This design was run with modified .lib files in place of the original ASAP7 PDK's. Gate delays, capacitances and power were changed (see the excerpt below), so these are not the results of the original ASAP7. The PDK's .lef, .gds and wire RC files are unchanged.

**src/rtl/serial_add_sub_pkg.sv**
```systemverilog
// serial_add_sub_pkg: shared state encodings and mode constants for the bit-serial adder/subtractor
package serial_add_sub_pkg;
   typedef enum logic [1:0] {IDLE = 2'd0, RUN = 2'd1, DONE = 2'd2} state_t;
   localparam logic MODE_ADD = 1'b0;
   localparam logic MODE_SUB = 1'b1;
endpackage

```
**src/rtl/serial_add_sub_fa_cell.sv**
```systemverilog
// fa_cell: single combinational full-adder cell
module fa_cell (
   input  logic a,
   input  logic b,
   input  logic cin,
   output logic s,
   output logic cout
);
   assign s    = a ^ b ^ cin;
   assign cout = (a & b) | (a & cin) | (b & cin);
endmodule

```
**src/rtl/serial_add_sub.sv**
```systemverilog
// serial_add_sub: W-bit add/subtract processed one bit per clock through one full adder,
// with start/busy/done handshake and registered sum, carry and signed-overflow flags
module serial_add_sub
   import serial_add_sub_pkg::*;
#(
   parameter int W = 8
) (
   input  logic         clk,
   input  logic         rst_n,
   input  logic         start,
   input  logic         sub,
   input  logic [W-1:0] a,
   input  logic [W-1:0] b,
   output logic         busy,
   output logic         done,
   output logic [W-1:0] sum,
   output logic         cout,
   output logic         ovf
);
   localparam int CW = $clog2(W + 1) < 1 ? 1 : $clog2(W + 1);
   state_t         r_state, w_next;
   logic [W-1:0]   r_opa, r_opb, r_res, r_sum, w_res;
   logic [CW-1:0]  r_cnt;
   logic           r_carry, r_cout, r_ovf, w_s, w_c, w_last, w_accept;
   fa_cell u_fa (
      .a   (r_opa[0]),
      .b   (r_opb[0]),
      .cin (r_carry),
      .s   (w_s),
      .cout(w_c)
   );
   // new bit enters at the MSB so the LSB-first result lands in place after W shifts
   assign w_res    = W'({w_s, r_res} >> 1);
   assign w_last   = r_cnt == CW'(W - 1);
   assign w_accept = start && r_state != RUN;
   always_comb begin
      w_next = r_state;
      if (r_state == RUN) w_next = w_last ? DONE : RUN;
      else if (w_accept) w_next = RUN;
      else if (r_state == DONE) w_next = IDLE;
   end
   always_ff @(posedge clk or negedge rst_n) begin
      if (!rst_n) begin
         r_state <= IDLE;
         r_opa   <= '0;
         r_opb   <= '0;
         r_res   <= '0;
         r_sum   <= '0;
         r_cnt   <= '0;
         r_carry <= 1'b0;
         r_cout  <= 1'b0;
         r_ovf   <= 1'b0;
      end else begin
         r_state <= w_next;
         if (w_accept) begin
            r_opa   <= a;
            r_opb   <= (sub == MODE_SUB) ? ~b : b;
            r_carry <= sub == MODE_SUB;
            r_cnt   <= '0;
         end else if (r_state == RUN) begin
            r_res   <= w_res;
            r_opa   <= r_opa >> 1;
            r_opb   <= r_opb >> 1;
            r_carry <= w_c;
            r_cnt   <= r_cnt + 1'b1;
            if (w_last) begin
               r_sum  <= w_res;
               r_cout <= w_c;
               r_ovf  <= r_carry ^ w_c;
            end
         end
      end
   end
   assign busy = r_state == RUN;
   assign done = r_state == DONE;
   assign sum  = r_sum;
   assign cout = r_cout;
   assign ovf  = r_ovf;
endmodule

```
**config.mk**
```make
export PLATFORM = asap7
export DESIGN_NAME = serial_add_sub
export DESIGN_NICKNAME = d
export VERILOG_FILES = /design/src/rtl/serial_add_sub_pkg.sv /design/src/rtl/serial_add_sub_fa_cell.sv /design/src/rtl/serial_add_sub.sv
export SDC_FILE = /design/constraint.sdc
export NUM_CORES = 1
export LEC_CHECK = 0
export ABC_AREA = 1
export ABC_CLOCK_PERIOD_IN_PS = 390
export BUFFER_PORTS_ARGS = -buffer_cell BUFx2_ASAP7_75t_R
export CORE_MARGIN = 1.2
export CORE_UTILIZATION = 62
export CORNER = WC
export DETAILED_ROUTE_END_ITERATION = 10
export GPL_TIMING_DRIVEN = 0
export PLACE_DENSITY = 0.95
export SLEW_MARGIN = 20
export SYNTH_ARGS = -nofsm -noshare
export SYNTH_HDL_FRONTEND = slang
export SYNTH_SLANG_ARGS = --single-unit
export WC_NLDM_LIB_FILES = /design/modified/asap7sc7p5t_AO_RVT_SS_nldm_211120.lib /design/modified/asap7sc7p5t_INVBUF_RVT_SS_nldm_220122.lib /design/modified/asap7sc7p5t_OA_RVT_SS_nldm_211120.lib /design/modified/asap7sc7p5t_SIMPLE_RVT_SS_nldm_211120.lib /design/modified/asap7sc7p5t_SEQ_RVT_SS_nldm_220123.lib
```
**constraint.sdc**
```tcl
# times in ps, capacitances in fF
create_clock -name clk -period 390 [get_ports clk]
set_clock_uncertainty 10 [all_clocks]
set_input_delay 39 -clock clk [delete_from_list [all_inputs] [get_ports clk]]
set_output_delay 39 -clock clk [all_outputs]
set_load 5 [all_outputs]
```
**asap7_excerpts/config.mk**
```make
# Some lines of asap7/config.mk
# The design's config.mk overrides what is set with ?=.
export DONT_USE_CELLS          = *x1p*_ASAP7* *xp*_ASAP7*
export DONT_USE_CELLS          += SDF* ICG*
export IO_PLACER_H             ?= M4
export IO_PLACER_V             ?= M5
export MIN_ROUTING_LAYER       ?= M2
export MIN_CLK_ROUTING_LAYER   ?= M4
export MAX_ROUTING_LAYER       ?= M7
```
**asap7_excerpts/tech.lef**
```lef
# Some lines of asap7/lef/asap7_tech_1x_201209.lef
LAYER M1
  TYPE ROUTING ;
  DIRECTION VERTICAL ;
  PITCH 0.036 ;
  WIDTH 0.018 ;
END M1
LAYER M2
  TYPE ROUTING ;
  DIRECTION HORIZONTAL ;
  WIDTH 0.018 ;
  PITCH 0.045 0.036 ;
END M2
LAYER M3
  TYPE ROUTING ;
  DIRECTION VERTICAL ;
  PITCH 0.036 ;
  WIDTH 0.018 ;
END M3
LAYER M4
  TYPE ROUTING ;
  DIRECTION HORIZONTAL ;
  PITCH 0.048 ;
  WIDTH 0.024 ;
END M4
LAYER M5
  TYPE ROUTING ;
  DIRECTION VERTICAL ;
  PITCH 0.048 ;
  WIDTH 0.024 ;
END M5
LAYER M6
  TYPE ROUTING ;
  DIRECTION HORIZONTAL ;
  PITCH 0.064 ;
  WIDTH 0.032 ;
END M6
LAYER M7
  TYPE ROUTING ;
  DIRECTION VERTICAL ;
  PITCH 0.064 ;
  WIDTH 0.032 ;
  TYPE ROUTING ;
  DIRECTION VERTICAL ;
END M7
# Some lines of asap7/lef/asap7sc7p5t_28_R_1x_220121a.lef
SITE asap7sc7p5t
  CLASS CORE ;
  SIZE 0.054 BY 0.270 ;
END asap7sc7p5t
```
**asap7_excerpts/setRC.tcl**
```tcl
# Some lines of asap7/setRC.tcl
# kohm/um and fF/um, for estimates until the routed wires are extracted.
set_layer_rc -layer M2 -resistance 4.62311E-02 -capacitance 1.84542E-01
set_layer_rc -layer M3 -resistance 3.63251E-02 -capacitance 1.53955E-01
set_layer_rc -layer M4 -resistance 2.03083E-02 -capacitance 1.89434E-01
set_layer_rc -layer M5 -resistance 1.93005E-02 -capacitance 1.71593E-01
set_layer_rc -layer M6 -resistance 1.18619E-02 -capacitance 1.76146E-01
set_layer_rc -layer M7 -resistance 1.25311E-02 -capacitance 1.47030E-01
set_wire_rc -signal -resistance 3.23151E-02 -capacitance 1.73323E-01
set_wire_rc -clock -resistance 5.13971E-02 -capacitance 1.44549E-01
```
**asap7_excerpts/modified/cells.lib**
```liberty
/* modified .lib: these are not the original PDK's values */
/* Excerpt of the modified library that the flow read. It holds, for a selection of cell families,
   the type with the most instances after synthesis (run 1). It also covers part of the worst setup
   path after synthesis (run 1). Some of that path's arcs have their delay table, with only the
   index points near the path's slews and loads. Where several tables fit an arc's edges, the
   slowest sets its delay; tables that set no delay on this path are left out. The other tables are
   samples, cut to their first index points. Units and nominal conditions, the same in each file,
   are given once. Other cells, attributes and tables are omitted. */
/* /design/modified/asap7sc7p5t_AO_RVT_SS_nldm_211120.lib (modified) */
library (asap7sc7p5t_AO_RVT_SS_nldm_211120) {
  delay_model : table_lookup;
  capacitive_load_unit (1,ff);
  leakage_power_unit : "1pW";
  time_unit : "1ps";
  voltage_unit : "1V";
  nom_voltage : 0.63;
  lu_table_template (delay_template_7x7_x1) {
    variable_1 : input_net_transition;
    variable_2 : total_output_net_capacitance;
  }
  power_lut_template (power_template_7x7_x1) {
    variable_1 : input_transition_time;
    variable_2 : total_output_net_capacitance;
  }
  cell (AOI22x1_ASAP7_75t_R) {
    area : 0.1458;
    leakage_power () {
      value : 2058.55;
    }
    pin (Y) {
      direction : output;
      function : "(!A1 * !B1) + (!A1 * !B2) + (!A2 * !B1) + (!A2 * !B2)";
      max_capacitance : 46.08;
      timing () {
        related_pin : "A1";
        timing_sense : negative_unate;
        timing_type : combinational;
        cell_rise (delay_template_7x7_x1) {
          index_1 ("5, 10");
          index_2 ("0.72, 1.44, 2.88");
          values ( \
            "14.6831, 18.63, 26.4448", \
            "15.9847, 19.853, 27.7381" \
          );
        }
      }
      internal_power () {
        related_pin : "B2";
        when : "(!A1 * !A2 * B1)";
        rise_power (power_template_7x7_x1) {
          index_1 ("5, 10, 20");
          index_2 ("0.72, 1.44, 2.88");
          values ( \
            "0.277367, 0.279183, 0.280682", \
            "0.273526, 0.275941, 0.278834", \
            "0.268755, 0.271422, 0.274994" \
          );
        }
      }
    }
    pin (A1) {
      direction : input;
      capacitance : 0.879014;
      rise_capacitance : 0.879014;
      fall_capacitance : 0.867365;
    }
    pin (A2) {
      direction : input;
      capacitance : 0.99866;
      rise_capacitance : 0.99866;
      fall_capacitance : 0.99826;
    }
    pin (B1) {
      direction : input;
      capacitance : 0.802004;
      rise_capacitance : 0.802004;
      fall_capacitance : 0.799443;
    }
    pin (B2) {
      direction : input;
      capacitance : 0.924132;
      rise_capacitance : 0.915579;
      fall_capacitance : 0.924132;
    }
  }
}
/* /design/modified/asap7sc7p5t_INVBUF_RVT_SS_nldm_220122.lib (modified) */
library (asap7sc7p5t_INVBUF_RVT_SS_nldm_211120) {
  lu_table_template (delay_template_7x7_x1) {
    variable_1 : input_net_transition;
    variable_2 : total_output_net_capacitance;
  }
  cell (BUFx2_ASAP7_75t_R) {
    area : 0.0729;
    leakage_power () {
      value : 1584.16;
    }
    pin (Y) {
      direction : output;
      function : "A";
      max_capacitance : 92.16;
      timing () {
        related_pin : "A";
        timing_sense : positive_unate;
        timing_type : combinational;
        cell_rise (delay_template_7x7_x1) {
          index_1 ("5, 10");
          index_2 ("1.44, 2.88, 5.76");
          values ( \
            "21.4782, 26.1402, 34.6416", \
            "23.1477, 27.8305, 36.2444" \
          );
        }
      }
    }
    pin (A) {
      direction : input;
      capacitance : 0.57741;
      rise_capacitance : 0.57741;
      fall_capacitance : 0.577267;
    }
  }
  cell (INVx1_ASAP7_75t_R) {
    area : 0.04374;
    leakage_power () {
      value : 537.44;
    }
    pin (Y) {
      direction : output;
      function : "!A";
      max_capacitance : 46.08;
      timing () {
        related_pin : "A";
        timing_sense : negative_unate;
        timing_type : combinational;
        cell_fall (delay_template_7x7_x1) {
          index_1 ("10, 20, 40, 80");
          index_2 ("1.44, 2.88");
          values ( \
            "9.9715, 15.1784", \
            "12.7748, 17.9514", \
            "17.4148, 23.6239", \
            "23.8686, 32.5806" \
          );
        }
      }
    }
    pin (A) {
      direction : input;
      capacitance : 0.688732;
      rise_capacitance : 0.688732;
      fall_capacitance : 0.687953;
    }
  }
}
/* /design/modified/asap7sc7p5t_OA_RVT_SS_nldm_211120.lib (modified) */
library (asap7sc7p5t_OA_RVT_SS_nldm_211120) {
  lu_table_template (delay_template_7x7_x1) {
    variable_1 : input_net_transition;
    variable_2 : total_output_net_capacitance;
  }
  power_lut_template (power_template_7x7_x1) {
    variable_1 : input_transition_time;
    variable_2 : total_output_net_capacitance;
  }
  cell (OAI21x1_ASAP7_75t_R) {
    area : 0.11664;
    leakage_power () {
      value : 1393.72;
    }
    pin (Y) {
      direction : output;
      function : "(!A1 * !A2) + (!B)";
      max_capacitance : 46.08;
      timing () {
        related_pin : "A1";
        timing_sense : negative_unate;
        timing_type : combinational;
        cell_rise (delay_template_7x7_x1) {
          index_1 ("5, 10, 20");
          index_2 ("0.72, 1.44");
          values ( \
            "10.8807, 14.2476", \
            "11.8965, 15.2474", \
            "14.0748, 17.4342" \
          );
        }
      }
      internal_power () {
        related_pin : "B";
        when : "(!A1 * A2)";
        rise_power (power_template_7x7_x1) {
          index_1 ("5, 10, 20");
          index_2 ("0.72, 1.44");
          values ( \
            "0.195235, 0.197678", \
            "0.191765, 0.194202", \
            "0.187084, 0.190368" \
          );
        }
      }
    }
    pin (A1) {
      direction : input;
      capacitance : 1.13106;
      rise_capacitance : 1.13106;
      fall_capacitance : 1.12033;
    }
    pin (A2) {
      direction : input;
      capacitance : 0.961804;
      rise_capacitance : 0.961804;
      fall_capacitance : 0.959749;
    }
    pin (B) {
      direction : input;
      capacitance : 1.28432;
      rise_capacitance : 1.2833;
      fall_capacitance : 1.28432;
    }
  }
}
/* /design/modified/asap7sc7p5t_SIMPLE_RVT_SS_nldm_211120.lib (modified) */
library (asap7sc7p5t_SIMPLE_RVT_SS_nldm_211120) {
  lu_table_template (delay_template_7x7_x1) {
    variable_1 : input_net_transition;
    variable_2 : total_output_net_capacitance;
  }
  cell (AND4x1_ASAP7_75t_R) {
    area : 0.10206;
    leakage_power () {
      value : 1853.76;
    }
    pin (Y) {
      direction : output;
      function : "(A * B * C * D)";
      max_capacitance : 46.08;
      timing () {
        related_pin : "C";
        timing_sense : positive_unate;
        timing_type : combinational;
        cell_fall (delay_template_7x7_x1) {
          index_1 ("20, 40, 80");
          index_2 ("0.72, 1.44");
          values ( \
            "20.7064, 23.7269", \
            "25.559, 28.5966", \
            "32.2748, 35.4971" \
          );
        }
      }
    }
    pin (A) {
      direction : input;
      capacitance : 0.553061;
      rise_capacitance : 0.552403;
      fall_capacitance : 0.553061;
    }
    pin (B) {
      direction : input;
      capacitance : 0.510941;
      rise_capacitance : 0.510941;
      fall_capacitance : 0.502132;
    }
    pin (C) {
      direction : input;
      capacitance : 0.507309;
      rise_capacitance : 0.507309;
      fall_capacitance : 0.496968;
    }
    pin (D) {
      direction : input;
      capacitance : 0.526481;
      rise_capacitance : 0.526481;
      fall_capacitance : 0.514802;
    }
  }
  cell (FAx1_ASAP7_75t_R) {
    area : 0.20412;
    leakage_power () {
      value : 2701.63;
    }
    pin (CON) {
      direction : output;
      function : "(!A * !B) + (!A * !CI) + (!B * !CI)";
      max_capacitance : 46.08;
      timing () {
        related_pin : "A";
        timing_sense : negative_unate;
        timing_type : combinational;
        when : "(B * !CI)";
        cell_rise (delay_template_7x7_x1) {
          index_1 ("20, 40");
          index_2 ("1.44, 2.88, 5.76");
          values ( \
            "40.0465, 57.1967, 91.4271", \
            "45.0428, 62.2282, 96.5749" \
          );
        }
      }
    }
    pin (SN) {
      direction : output;
      function : "(A * B * !CI) + (A * !B * CI) + (!A * B * CI) + (!A * !B * !CI)";
      max_capacitance : 46.08;
    }
    pin (A) {
      direction : input;
      capacitance : 1.88319;
      rise_capacitance : 1.88319;
      fall_capacitance : 1.87949;
    }
    pin (B) {
      direction : input;
      capacitance : 2.06054;
      rise_capacitance : 2.0594;
      fall_capacitance : 2.06054;
    }
    pin (CI) {
      direction : input;
      capacitance : 1.56363;
      rise_capacitance : 1.55848;
      fall_capacitance : 1.56363;
    }
  }
  cell (NAND2x1_ASAP7_75t_R) {
    area : 0.08748;
    leakage_power () {
      value : 836.318;
    }
    pin (Y) {
      direction : output;
      function : "(!A) + (!B)";
      max_capacitance : 46.08;
      timing () {
        related_pin : "A";
        timing_sense : negative_unate;
        timing_type : combinational;
        cell_rise (delay_template_7x7_x1) {
          index_1 ("5, 10, 20");
          index_2 ("0.72, 1.44");
          values ( \
            "16.002, 21.076", \
            "17.7597, 22.8772", \
            "21.5415, 26.628" \
          );
        }
      }
    }
    pin (A) {
      direction : input;
      capacitance : 1.18387;
      rise_capacitance : 1.18387;
      fall_capacitance : 1.1423;
    }
    pin (B) {
      direction : input;
      capacitance : 1.18329;
      rise_capacitance : 1.18317;
      fall_capacitance : 1.18329;
    }
  }
  cell (NOR2x1_ASAP7_75t_R) {
    area : 0.08748;
    leakage_power () {
      value : 1271.38;
    }
    pin (Y) {
      direction : output;
      function : "(!A * !B)";
      max_capacitance : 46.08;
      timing () {
        related_pin : "B";
        timing_sense : negative_unate;
        timing_type : combinational;
        cell_rise (delay_template_7x7_x1) {
          index_1 ("5, 10, 20, 40");
          index_2 ("0.72, 1.44");
          values ( \
            "10.2387, 14.2247", \
            "11.3363, 15.3402", \
            "13.8716, 17.8476", \
            "17.2143, 22.564" \
          );
        }
      }
    }
    pin (A) {
      direction : input;
      capacitance : 0.874391;
      rise_capacitance : 0.849176;
      fall_capacitance : 0.874391;
    }
    pin (B) {
      direction : input;
      capacitance : 0.888758;
      rise_capacitance : 0.888758;
      fall_capacitance : 0.887156;
    }
  }
  cell (TIEHIx1_ASAP7_75t_R) {
    area : 0.04374;
    leakage_power () {
      value : 1.53479;
    }
    pin (H) {
      direction : output;
      function : "1";
    }
  }
  cell (XNOR2x2_ASAP7_75t_R) {
    area : 0.16038;
    leakage_power () {
      value : 4952.74;
    }
    pin (Y) {
      direction : output;
      function : "(A * B) + (!A * !B)";
      max_capacitance : 92.16;
      timing () {
        related_pin : "A";
        timing_sense : positive_unate;
        timing_type : combinational;
        when : "B";
        cell_rise (delay_template_7x7_x1) {
          index_1 ("5, 10");
          index_2 ("1.44, 2.88, 5.76");
          values ( \
            "26.103, 30.9203, 39.2438", \
            "27.1863, 32.0053, 40.3296" \
          );
        }
      }
    }
    pin (A) {
      direction : input;
      capacitance : 0.920235;
      rise_capacitance : 0.919405;
      fall_capacitance : 0.920235;
    }
    pin (B) {
      direction : input;
      capacitance : 0.875967;
      rise_capacitance : 0.875967;
      fall_capacitance : 0.789121;
    }
  }
}
/* /design/modified/asap7sc7p5t_SEQ_RVT_SS_nldm_220123.lib (modified) */
library (asap7sc7p5t_SEQ_RVT_SS_nldm_220123) {
  lu_table_template (delay_template_7x7) {
    variable_1 : input_net_transition;
    variable_2 : total_output_net_capacitance;
  }
  power_lut_template (passive_power_template_7x1) {
    variable_1 : input_transition_time;
  }
  cell (DFFASRHQNx1_ASAP7_75t_R) {
    area : 0.37908;
    leakage_power () {
      value : 3003.29;
    }
    pin (QN) {
      direction : output;
      function : "IQN";
      max_capacitance : 46.08;
      timing () {
        related_pin : "CLK";
        timing_sense : non_unate;
        timing_type : rising_edge;
        cell_rise (delay_template_7x7) {
          index_1 ("5, 10");
          index_2 ("1.44, 2.88");
          values ( \
            "59.3147, 68.8873", \
            "60.633, 70.2028" \
          );
        }
      }
    }
    pin (CLK) {
      direction : input;
      capacitance : 0.447001;
      rise_capacitance : 0.447001;
      fall_capacitance : 0.446398;
      internal_power () {
        when : "(!D * !RESETN * !SETN * !QN)";
        rise_power (passive_power_template_7x1) {
          index_1 ("5, 10");
          values ( \
            "0.188919, 0.187519" \
          );
        }
      }
    }
    pin (D) {
      direction : input;
      capacitance : 0.543645;
      rise_capacitance : 0.543645;
      fall_capacitance : 0.537344;
    }
    pin (RESETN) {
      direction : input;
      capacitance : 0.725146;
      rise_capacitance : 0.725146;
      fall_capacitance : 0.722098;
    }
    pin (SETN) {
      direction : input;
      capacitance : 1.0572;
      rise_capacitance : 1.0572;
      fall_capacitance : 1.05668;
    }
    ff (IQN,IQNN) {
      clear : "!SETN";
      clocked_on : "CLK";
      next_state : "!D";
      preset : "!RESETN";
    }
  }
}
```
The following results are with the modified .lib, not the original.
# After elaboration in Yosys (flattened, before gate mapping)
# Cells that the tools add are included.
# classes
bitwise	10
n_reduce_logical	5
multipliers	0
addsub	1
mux	13
n_shift	0
div	0
n_lt_le_gt_ge	0
n_eq_ne	4
# op_table
cell	count
$mux W8	5
$mux W2	4
$mux W4	2
$not A8 Y8	1
$add A4 B1 Y4 const B	1
$eq A4 B3 Y1 const B	1
$and A1 B1 Y1	3
$reduce_and A3 Y1	1
$reduce_bool A3 Y1	1
$xor A1 B1 Y1	3
$eq A2 B1 Y1 const B	1
$eq A2 B2 Y1 const B	1
$mux W1	2
$ne A2 B1 Y1 const B	1
$or A1 B1 Y1	2
$reduce_and A2 Y1	1
$reduce_bool A2 Y1	1
$logic_and A1 B1 Y1	1
$not A1 Y1	1
# word_totals
elab_cells	42
latch_bits	0
memories	0
reg_bits	41
romBits	0
mem_bits_rw	0

# Depth between registers and ports, before layout
# Gate-level depths: netlist (run 1).
# logic_depth
word_depth	5
depth_mapped	7
ltp_nobuf	5

# Cells and area by module
# Synthesis (run 1) repeated with hierarchy kept, for this count alone.
# unflattened
hier_cells	215
hier_area_um2	31.507
# modules_own_cells
module	area_each_um2	seq_area_each_um2	cells_each	n_inst
serial_add_sub	31.187	15.163	212	1
fa_cell	0.321	0.000	3	1

# Worst setup path after synthesis (run 1)
# Ideal clock, no wire load.
# synth_timing
path_type	register to register
startpoint	reg r_carry
endpoint	reg r_sum[7], in the netlist sum[7]
stages_incl_launch_ff	5
arrival_ps	216.4
path_slack_ps	139.3
setup_time_ps	24.3
path_buffers	0
synth_period_minus_slack_ps	250.7
path_cell_list	DFFASRHQNx1 > INVx1 > FAx1 > AND4x1 > NOR2x1
# synth_via
elab_chain_len	1
# synth_rtl
item	line	source
start, declared	serial_add_sub.sv:24	logic r_carry, r_cout, r_ovf, w_s, w_c, w_last, w_accept;
start signal, assigned	serial_add_sub.sv:64	r_carry <= w_c;
$xor A1 B1 Y1	serial_add_sub_fa_cell.sv:9	assign s = a ^ b ^ cin;
end signal, assigned	serial_add_sub.sv:67	r_sum <= w_res;
end, declared	serial_add_sub.sv:22	logic [W-1:0] r_opa, r_opb, r_res, r_sum, w_res;
# No other way between the ends.
# A chain may end at the register's enable or synchronous reset.

# Final worst setup path (run 1)
# layout_timing
startpoint	reg r_state[1]
endpoint	out busy
# layout_via
elab_chain_len	1
# layout_rtl
item	line	source
start, declared	serial_add_sub.sv:21	state_t r_state, w_next;
start signal, assigned	serial_add_sub.sv:54	r_state <= w_next;
$eq A2 B1 Y1	serial_add_sub.sv:74	assign busy = r_state == RUN;
end, declared	serial_add_sub.sv:14	output logic busy,
# No other way between the ends.

# The excerpt's cells in the synthesized netlist (run 1)
# synth_cell_usage
lib_cell	count	area_um2
DFFASRHQNx1	40	15.163
INVx1	33	1.443
OAI21x1	24	2.799
AOI22x1	15	2.187
NOR2x1	13	1.137
AND4x1	9	0.919
XNOR2x2	8	1.283
BUFx2	4	0.292
FAx1	1	0.204
NAND2x1	1	0.087
TIEHIx1	1	0.044
other types (16)	46	5.672
all cells	195	31.230

# Slew, load and delay along the worst setup path after synthesis (run 1)
# Ideal clock, no wire load.
# synth_path_start
path_type	register to register
launch_clk_at_ps	0.0
# synth_arcs
lib_cell	arc	edges	input_slew_ps	fanout	output_load_fF	cell_delay_ps
DFFASRHQNx1	CLK -> QN	rise -> rise	0.0	2	1.61	59.1
INVx1	A -> Y	rise -> fall	31.2	2	2.88	21.1
FAx1	A -> CON	fall -> rise	25.5	3	2.51	54.2
FAx1	CON -> SN	rise -> fall	95.0	2	1.62	41.7
AND4x1	C -> Y	fall -> fall	58.9	1	0.89	29.5
NOR2x1	B -> Y	fall -> rise	11.5	1	0.54	10.7
# synth_capture
arrival_ps	216.4
t_required_ps	355.7
path_slack_ps	139.3

The following results are with the modified .lib, not the original.
==> results of run 1 <==
-- cells in the mapped netlist, drive strengths merged --
cell       count  area, sq um
DFFASRHQN     40         15.2
INV           35         1.59
OAI21         24         2.80
AOI22         15         2.19
NOR2          15         1.43
AO21          13         1.15
BUF           13         1.81
AOI21         10         1.17
AND4           9        0.919
XNOR2          8         1.28
AND3           4        0.467
AO22           2        0.292
AND2           1       0.0875
AO31           1        0.233
FA             1        0.204
NAND2          1       0.0875
NOR3           1        0.160
TIEHI          1       0.0437
XOR2           1        0.160
-- worst min path at each step --
stage | from | endpoint | slack, ps | cells after the start
2_1_floorplan | rst_n | cout | 9 | 0
3_3_place_gp | r_opa[3] | r_opa[3] | 47 | 1
3_5_place_dp | r_opa[3] | r_opa[3] | 48 | 1
4_1_cts | sub | r_carry | 4 | 3
5_1_grt | b[6] | r_opb[6] | 1 | 4
6_report | b[6] | r_opb[6] | 4 | 4
-- worst register-to-register path: stages, from the launching register on --
cell         delay (ps)
DFFASRHQNx1          75
INVx1                24
FAx1                112
AND4x1               35
NOR2x1               12
-- sequential cells by signal (all words and copies together), names as in the netlist --
signal   cells
cout         1
r_carry      1
r_state      2
r_opb        8
sum          8
ovf          1
r_opa        8
r_res        7
r_cnt        4
-- power by group through the flow --
stage	logic, mW	clock network, mW	registers [mW]
after floorplan	0.253	0	0.158
after global placement	0.290	0	0.161
after detailed placement	0.296	0	0.162
after CTS	0.299	0.0441	0.159
after global routing	0.318	0.0474	0.163
final	0.305	0.0442	0.160
-- layer usage --
layer	vias up	part of all wire (%)
M1	810	-
M2	1214	31
M3	184	52
M4	32	12
M5	0	4.9
M6	0	0
M7	-	0
-- repair_timing --
action | 4_1_cts | 5_1_grt
gates resized for setup | 0 | 0
hold buffers | 24 | 3
hold endpoints to repair | 16 | 40
-- layout make-up --
type	count	share of cell area (%)
Sequential cell	40	38.3
Timing Repair Buffer	59	11.4
Buffer	13	4.57
Tap cell	50	3.69
Multi-Input combinational cell	106	31.9
Tie cell	40	4.42
Inverter	35	4.02
Clock buffer	6	1.36
Clock inverter	2	0.295
-- per-stage QoR --
| step | setup WS [ps] | cells | instance area, sq um | hold slack, ps | util [%] |
|---|---|---|---|---|---|
| floorplan | 139 | 234 | 32.9 | 8.94 | - |
| global placement | 113 | 314 | 36.6 | 47.4 | 77.2 |
| detailed placement | 110 | 314 | 36.6 | 48.5 | 77.2 |
| CTS | 24.7 | 346 | 39.0 | 3.93 | 82.3 |
| global route | 7.96 | 351 | 39.6 | 1.38 | 83.5 |
| finish | 19.4 | 351 | 39.6 | 3.83 | 83.5 |
-- cells in the final DEF (no fill, tap or decap), drive strengths merged --
cell / count
FA: 1
XNOR2: 8
OAI21: 24
AOI22: 15
NAND2: 1
AND2: 1
NOR2: 15
AOI21: 10
AO31: 1
TIEHI: 40
AND3: 4
AND4: 9
DFFASRHQN: 40
XOR2: 1
INV: 37
BUF: 78
AO22: 2
NOR3: 1
AO21: 13
-- logic make-up (layout without fill, tap and decap cells) --
kind of cell             Yosys count  count (layout)  synth area share (%)
AO/OA/AOI/OAI                     65              65                  25.1
buffers and inverters             48             115                  10.9
flip-flops                        40              40                  48.6
AND/OR/NAND/NOR                   31              31                  10.1
XOR/XNOR                           9               9                  4.62
adder cells (fa/ha/maj)            1               1                 0.654
other                              1              40                 0.140
==> metrics.txt, run 1 <==
critical path's slowest cell=DFFASRHQNx1; Synth cell types=27; r2r startpoint=r_carry; Hold/Removal Path Class=in -> reg; busiest grt layer=M2; Data arrival, critical path=322 ps; area of the multi-input gates=12.6 sq um; crit path launch type=flop; Power Density=12,900 nW/um^2; P&R area growth vs syn=26.7%; core footprint=47.4 sq um; WP data required=341 ps; yosys warns=1; Post-DRT Antenna Nets=0; Die Width=9.50 um; static leakage=325 nW; Sw Share=50.9%; outcome=finished clean; Die H=9.50 um; r2r setup slk=102 ps; Worst R2R Path Depth=4; Final TNS setup=0 ps; via count=2,240; synthesized instance count=195; sequential share of power=31.4%; Buf+Inv Stages, Crit Path=5; CTS tree=done; CP max FO=10; M4 wire len=74 um; Cell Chain, Critical Path=BUFx6f > INVx3 > NOR2x2 > BUFx12f > BUFx12f > BUFx2; total power=0.509 mW; final antenna diode count=0; r2r endpoint=sum[7]; WL M3=320 um; CP endpoint kind=output pin; peak supply drop=0.00441 V; Seq/Total Area, Yosys=48.6%; delay-heaviest family, CP=buffers and inverters; RD Place Congestion=0.538; M2 wire length=191 um; Slew Limit Headroom=64.5%; NetSw=0.259 mW; max-slew violation count=0; Mapped Area=31.2 sq um; Worst Setup SP=r_state[1]; RSZ-0062 raised after global routing=false; Worst Tran Pin Value=114 ps; total die area=90.2 sq um; fill cell count=203; Skew-Pair Late Insertion Delay=74 ps; vias in the first global route=2,110; Internal=0.249 mW; vias per cell=6.38; register area=15.2 sq um; setup bufs post-CTS=0; GRT Total Usage=8.91%; global-route wire length before repair=1.00 mm; combinational power share=59.9%; GR Util M3=18.5%; Max Fclk=2.70 GHz; IO Pins=32; post-route minimum period=371 ps; Max clock buf depth=2; total grt overflow=0; M2 track demand over resource=18.7%; DR pass1 iterations=4; crit path capture=busy; period utilization=95.0%; largest net degree at the start of global routing=41; post-DP HPWL=388 um; nets=321; WL per Instance=1.76 um; CTS clk-pin slew, worst paths=55 ps; clock power share=8.7%; CP peak stage delay=74 ps; Routed Wire Length=617 um; final hold vios=0; starting density of the core=65.9%; Crit Path Category=reg -> out; Max-Cap Viols=0; clock root buffer=BUFx2; critical path depth=6; flip-flop and latch count after synthesis=40; post-synthesis area per instance=0.160 sq um; share of layout cells above drive strength 1=32.9%; # H-tree levels=2; DRC Markers=0; routing usage on M4=2.37%; CTS sink count=40; starting DRC count in detailed routing=75; Inserted Clock Buffers=5; FP Rows=25; Setup-failing EPs final=0; CP most frequent cell=BUFx12f; IO Port Bufs=30
(Power assumes the default switching activity.)
==> run 2, diff against run 1 <==
--- a/config.mk
+++ b/config.mk
@@ -5,7 +5,6 @@
 export SDC_FILE = /design/constraint.sdc
 export NUM_CORES = 1
 export LEC_CHECK = 0
-export ABC_AREA = 1
 export ABC_CLOCK_PERIOD_IN_PS = 390
 export BUFFER_PORTS_ARGS = -buffer_cell BUFx2_ASAP7_75t_R
 export CORE_MARGIN = 1.2
@@ -14,6 +13,7 @@
 export DETAILED_ROUTE_END_ITERATION = 10
 export GPL_TIMING_DRIVEN = 0
 export PLACE_DENSITY = 0.95
+export REMOVE_ABC_BUFFERS = 1
 export SLEW_MARGIN = 20
 export SYNTH_ARGS = -nofsm -noshare
 export SYNTH_HDL_FRONTEND = slang
The following results are with the modified .lib, not the original.
==> run 2 against run 1 <==
  * Global-route usage fell by 0.85 points
  * Count of clock-buffer cells in the layout did not move
  * Combinational power fell by 7.9%
  * Die area fell by 0.17%
  * Total power rose by 2.6%
  * Critical endpoint unchanged
==> metrics.txt, run 2 <==
DRC Markers=0 (unchanged); GRT Total Usage=8.06% (-0.85 points); commonest cells in the netlist=DFFASRHQNx1 (40), INVx1 (28), BUFx2 (18), AOI21x1 (17); fill cell count=217 (+6.9%); period utilization=97.2% (+2.2 points); Setup-failing EPs final=0 (unchanged); total die area=90.0 sq um (-0.17%); DR pass1 iterations=4 (unchanged); starting density of the core=65.8% (-0.15 points); Max-Cap Viols=0 (unchanged); FP Rows=25 (unchanged); CTS clk-pin slew, worst paths=55 ps (about the same); max-slew violation count=0 (unchanged); Synth cell types=28 (+3.7%); core footprint=47.4 sq um (unchanged); WL M3=303 um (-5.3%); share of layout cells above drive strength 1=35.1% (+2.2 points); Setup WS post-layout=11.0 ps (-8.39 ps); delay-heaviest family, CP=buffers and inverters; Die Width=9.49 um (about the same); CTS sink count=40 (unchanged); main flop type after synthesis=DFFASRHQNx1; pre-CTS setup slack=-83.4 ps (-193 ps); uppermost routed layer=M5; vias in the first global route=2,054 (-2.7%); Synth area leader=DFFASRHQNx1; Inserted Clock Buffers=5 (unchanged); vias per cell=6.52 (+2.2%); global-route wire length before repair=942 um (-6.1%); M4 wire len=62 um (-16%); RD Place Congestion=0.516 (-4.1%); post-synthesis area per instance=0.156 sq um (-2.7%); Hold/Removal Path Class=in -> reg; synthesized instance count=200 (+2.6%); Data arrival, critical path=330 ps (+8 ps); total power=0.522 mW (+2.6%); Hold Slack=1.05 ps (-2.78 ps); Power Density=13,600 nW/um^2 (+6.0%); share of synthesized registers carrying an async set or reset=100% (unchanged); CP peak stage delay=88 ps (+14 ps); post-DP HPWL=363 um (-6.5%); CP endpoint kind=output pin; IO Port Bufs=31 (+3.3%); nets=305 (-5.0%); crit path launch type=flop; final core occ=80.8% (-2.7 points); M2 wire length=191 um (unchanged); Buf+Inv Stages, Crit Path=5 (unchanged); final antenna diode count=0 (unchanged); critical path's slowest cell=DFFASRHQNx1; WL per Instance=1.70 um (-3.0%); commonest non-fill, non-tap cell in the layout=BUFx2; Max Fclk=2.64 GHz (-2.2%); Synth top area share=48.7% (+0.11 points); peak supply drop=0.00352 V (-20%); WP data required=341 ps (about the same); Seq/Total Area, Yosys=48.7% (+0.11 points); total grt overflow=0 (unchanged); starting DRC count in detailed routing=50 (-33%); static leakage=303 nW (-6.8%); IO Pins=32 (unchanged); synth top area cells=DFFASRHQNx1 (49%), AOI21x1 (6.4%), XNOR2x2 (4.6%); Final TNS setup=0 ps (unchanged); CP max FO=19 (+9); RSZ-0062 raised after global routing=false; most frequent cells in the layout=BUFx2 (53), DFFASRHQNx1 (40), TIEHIx1 (40); Slew Limit Headroom=47.5% (-17 points); # H-tree levels=2 (unchanged); outcome=finished clean; clock root buffer=BUFx2; largest net degree at the start of global routing=41 (unchanged); Skew-Pair Late Insertion Delay=73 ps (about the same); CTS tree=done; Routed Wire Length=571 um (-7.5%); yosys warns=1 (unchanged); flip-flop and latch count after synthesis=40 (unchanged); cell with the most instances after synthesis=DFFASRHQNx1; post-route minimum period=379 ps (+8.39 ps); Crit Path Category=reg -> out; final hold vios=0 (unchanged); Max clock buf depth=2 (unchanged); Worst Tran Pin Value=168 ps (+54.3 ps); P&R area growth vs syn=22.8%; Mapped Area=31.2 sq um (-0.23%); Die H=9.49 um (about the same); via count=2,184 (-2.5%); Post-DRT Antenna Nets=0 (unchanged); Cell Chain, Critical Path=INVx4 > NAND2x2 > BUFx6f > BUFx3 > INVx1 > BUFx2
[run 2: cell families (layout without fill, tap and decap cells)]
family,after synthesis,count (layout),share of synthesized area [%]
adder cells (fa/ha/maj),1,1,0.655
AND/OR/NAND/NOR,44,44,13.7
buffers and inverters,47,93,8.61
AO/OA/AOI/OAI,57,57,23.1
XOR/XNOR,10,10,5.15
other,1,40,0.140
flip-flops,40,40,48.7
[run 2: area by class of cell]
cell class / instances / area, sq um / area share, %
Clock buffer: 6 / 0.627 / 1.64
Clock inverter: 2 / 0.131 / 0.343
Inverter: 28 / 1.27 / 3.31
Multi-Input combinational cell: 112 / 13.3 / 34.8
Sequential cell: 40 / 15.2 / 39.6
Tap cell: 50 / 1.46 / 3.81
Tie cell: 40 / 1.75 / 4.57
Timing Repair Buffer: 56 / 4.49 / 11.7
Timing Repair inverter: 1 / 0.0583 / 0.152
[run 2: worst paths after layout]
check	start	depth (start not counted)	to	slack (ps)
max	r_state[0]	6	busy	11
min	a[3]	3	r_opa[3]	1
max reg2reg	r_state[1]	4	r_state[1]	33
min reg2reg	r_opb[2]	1	r_opb[1]	38
max in group asynchronous	rst_n	4	r_res[4]	307
min in group asynchronous	rst_n	4	sum[1]	20
[run 2: report_power, final]
part	switching [mW]	internal, mW	leakage, nW	total [mW]
registers	0.0440	0.148	74.0	0.192
clock network	0.0335	0.0150	10.1	0.0485
logic	0.162	0.119	219	0.281
[run 2: per-layer routing]
| metal | vias up | global-route usage (%) |
|---|---|---|
| M7 | - | 0 |
| M6 | 0 | 0 |
| M5 | 0 | 2.47 |
| M4 | 15 | 2.74 |
| M3 | 149 | 17.0 |
| M2 | 1205 | 16.9 |
| M1 | 815 | - |
[run 2: metrics by stage]
| step | cells | cell area, sq um |
|---|---|---|
| 6_report | 335 | 38.3 |
| 5_1_grt | 335 | 38.3 |
| 4_1_cts | 324 | 37.3 |
| 3_5_place_dp | 305 | 35.5 |
| 3_3_place_gp | 301 | 35.1 |
| 2_1_floorplan | 220 | 31.4 |
[run 2: timing repair]
action                                 in CTS  in global routing
hold buffers                                4                  9
setup buffers                               6                  0
endpoints found under the hold margin       4                 16
resized for setup                           4                  0
setup endpoints to repair                  33                  0
[run 2: tightest hold or removal path: cells and delay by family]
family | cells | cell delay (ps)
buffers and inverters | 1 | 20
AO/OA/AOI/OAI | 2 | 48
==> run 3, diff against run 2 <==
--- a/config.mk
+++ b/config.mk
@@ -13,7 +13,6 @@
 export DETAILED_ROUTE_END_ITERATION = 10
 export GPL_TIMING_DRIVEN = 0
 export PLACE_DENSITY = 0.95
-export REMOVE_ABC_BUFFERS = 1
 export SLEW_MARGIN = 20
 export SYNTH_ARGS = -nofsm -noshare
 export SYNTH_HDL_FRONTEND = slang
The following results are with the modified .lib, not the original.
==> run 3 against run 2 <==
  * Count of clock-buffer cells in the layout unchanged
  * Global-route usage down 0.33 points
  * Fmax up 1.7%
  * Sequential power about the same
  * Critical endpoint unchanged
  * Largest cell class unchanged
==> metrics.txt, run 3 (same netlist as run 2, synthesis figures left out) <==
# H-tree levels=2 (unchanged); Slew Limit Headroom=71.0% (+24 points); clock power share=8.1% (-1.2 points); starting DRC count in detailed routing=27 (-46%); post-route minimum period=373 ps (-6.19 ps); r2r startpoint=r_cnt[1]; static leakage=303 nW (about the same); final antenna diode count=0 (unchanged); Internal=0.274 mW (-2.8%); outcome=finished clean; sequential share of power=37.4% (+0.6 points); commonest non-fill, non-tap cell in the layout=BUFx2; Hold/Removal Path Class=in -> reg; HP Start=b[6]; Sw Share=46.0% (+0.10 points); CP endpoint kind=output pin; CP max FO=10 (-9); DR pass1 iterations=3 (-1); Max-Cap Viols=0 (unchanged); GRT Total Usage=7.73% (-0.33 points); Inserted Clock Buffers=5 (unchanged); Max Fclk=2.68 GHz (+1.7%); Power Density=13,100 nW/um^2 (-3.6%); Post-Layout Cell Count=344 (+2.7%); Hold Path Cell Cnt=4 (+1); M4 wire len=60 um (-3.2%); Hold Path Sink=r_opb[6]; Die Width=9.49 um (unchanged); vias per cell=6.44 (-1.1%); CTS tree=done; largest net degree at the start of global routing=41 (unchanged); Final TNS setup=0 ps (unchanged); RD Place Congestion=0.501 (-3.0%); Setup-failing EPs final=0 (unchanged); M2 wire length=187 um (-2.1%); r2r endpoint=sum[5]; Final Instance Area=38.7 sq um (+0.99%); Skew-Pair Late Insertion Delay=73 ps (about the same); combinational power share=54.5% (+0.6 points); vias in the first global route=2,039 (-0.73%); Worst Tran Pin Value=92.7 ps (-75.2 ps); Data arrival, critical path=324 ps (-6 ps); WL M3=280 um (-7.6%); RSZ-0062 raised after global routing=false; most frequent cells in the layout=BUFx2 (68), DFFASRHQNx1 (40), TIEHIx1 (40); global-route wire length before repair=892 um (-5.3%); total power=0.508 mW (-2.6%); r2r setup slk=67 ps (+33 ps); period utilization=95.6% (-1.6 points); total grt overflow=0 (unchanged); FP Rows=25 (unchanged); IO Port Bufs=29 (-6.5%); Worst Setup SP=r_state[0]; DRC Markers=0 (unchanged); placed inst area=36.4 sq um (+2.5%); post-DP HPWL=400 um (+10%); crit path launch type=flop; Worst R2R Path Depth=4 (unchanged); Post-Place Cells=318 (+4.3%); Crit Path Category=reg -> out; clock root buffer=BUFx2; nets=314 (+3.0%); IO Pins=32 (unchanged); NetSw=0.234 mW (-2.4%); starting density of the core=65.8% (unchanged); max-slew violation count=0 (unchanged); Max clock buf depth=2 (unchanged); Setup WS post-layout=17.2 ps (+6.19 ps); via count=2,217 (+1.5%); P&R area growth vs syn=24.1%; WL per Instance=1.60 um (-6.4%); Die H=9.49 um (unchanged); Post-DRT Antenna Nets=0 (unchanged); pre-CTS setup slack=62.5 ps (+146 ps); share of layout cells above drive strength 1=36.7% (+1.6 points); total die area=90.0 sq um (unchanged); WP data required=341 ps (about the same); final hold vios=0 (unchanged); CTS clk-pin slew, worst paths=51 ps (-4 ps); peak supply drop=0.00340 V (-3.4%); Routed Wire Length=549 um (-3.9%); CTS sink count=40 (unchanged); core footprint=47.4 sq um (unchanged)
run 3: changes by cell type in the layout (fill, tap and decap cells not counted):
cell	before	now
BUFx12f	1	0
INVx4	1	0
BUFx6f	3	1
BUFx5	0	1
BUFx8	0	1
INVx2	2	1
INVx1	27	28
BUFx2	53	68
BUFx3	4	0
run 3: metal layers:
metal	vias to the layer above	GRT usage (%)	share of wire, %
M3	144	16.0	51
M1	833	-	-
M6	0	0	0
M5	0	2.52	3.6
M7	-	0	0
M2	1218	16.4	34
M4	22	2.79	11
run 3: per-stage QoR:
stage	util, %	hold slack [ps]
4_1_cts	78.6	0.137
3_3_place_gp	76.9	44.5
6_report	81.6	2.96
3_5_place_dp	76.9	45.4
5_1_grt	81.6	-0.762
2_1_floorplan	-	8.94
run 3: timing repair:
action	CTS	global route
setup buffers	0	0
endpoints found under the hold margin	2	19
hold buffers	2	14
endpoints found under the setup margin	1	0
resized for setup	3	0
run 3: worst max-delay path by stage:
stage,endpoint
2_1_floorplan,cout
3_3_place_gp,busy
3_5_place_dp,busy
4_1_cts,busy
5_1_grt,busy
6_report,busy
run 3: final cells by class:
type,instances,area [sq um]
inverters,28,1.22
clock inverters,2,0.131
flip-flops and latches,40,15.2
repair buffers,47,3.66
fillers,218,8.73
well taps,50,1.46
multi-input cells,112,13.3
plain buffers,19,1.50
clock buffers,6,0.437
tie cells,40,1.75
run 3: worst max-delay path, stage by stage (launching register included):
cell,delay (ps)
DFFASRHQNx1,82
INVx1,26
NAND2x2,39
BUFx5,53
INVx1,13
BUFx2,36
run 3: power groups by stage:
| stage | Combinational (mW) | Sequential, mW | Clock [mW] |
|---|---|---|---|
| floorplan | 0.232 | 0.186 | 0 |
| global placement | 0.265 | 0.191 | 0 |
| detailed placement | 0.271 | 0.192 | 0 |
| CTS | 0.274 | 0.190 | 0.0414 |
| global route | 0.293 | 0.194 | 0.0441 |
| finish | 0.277 | 0.190 | 0.0413 |
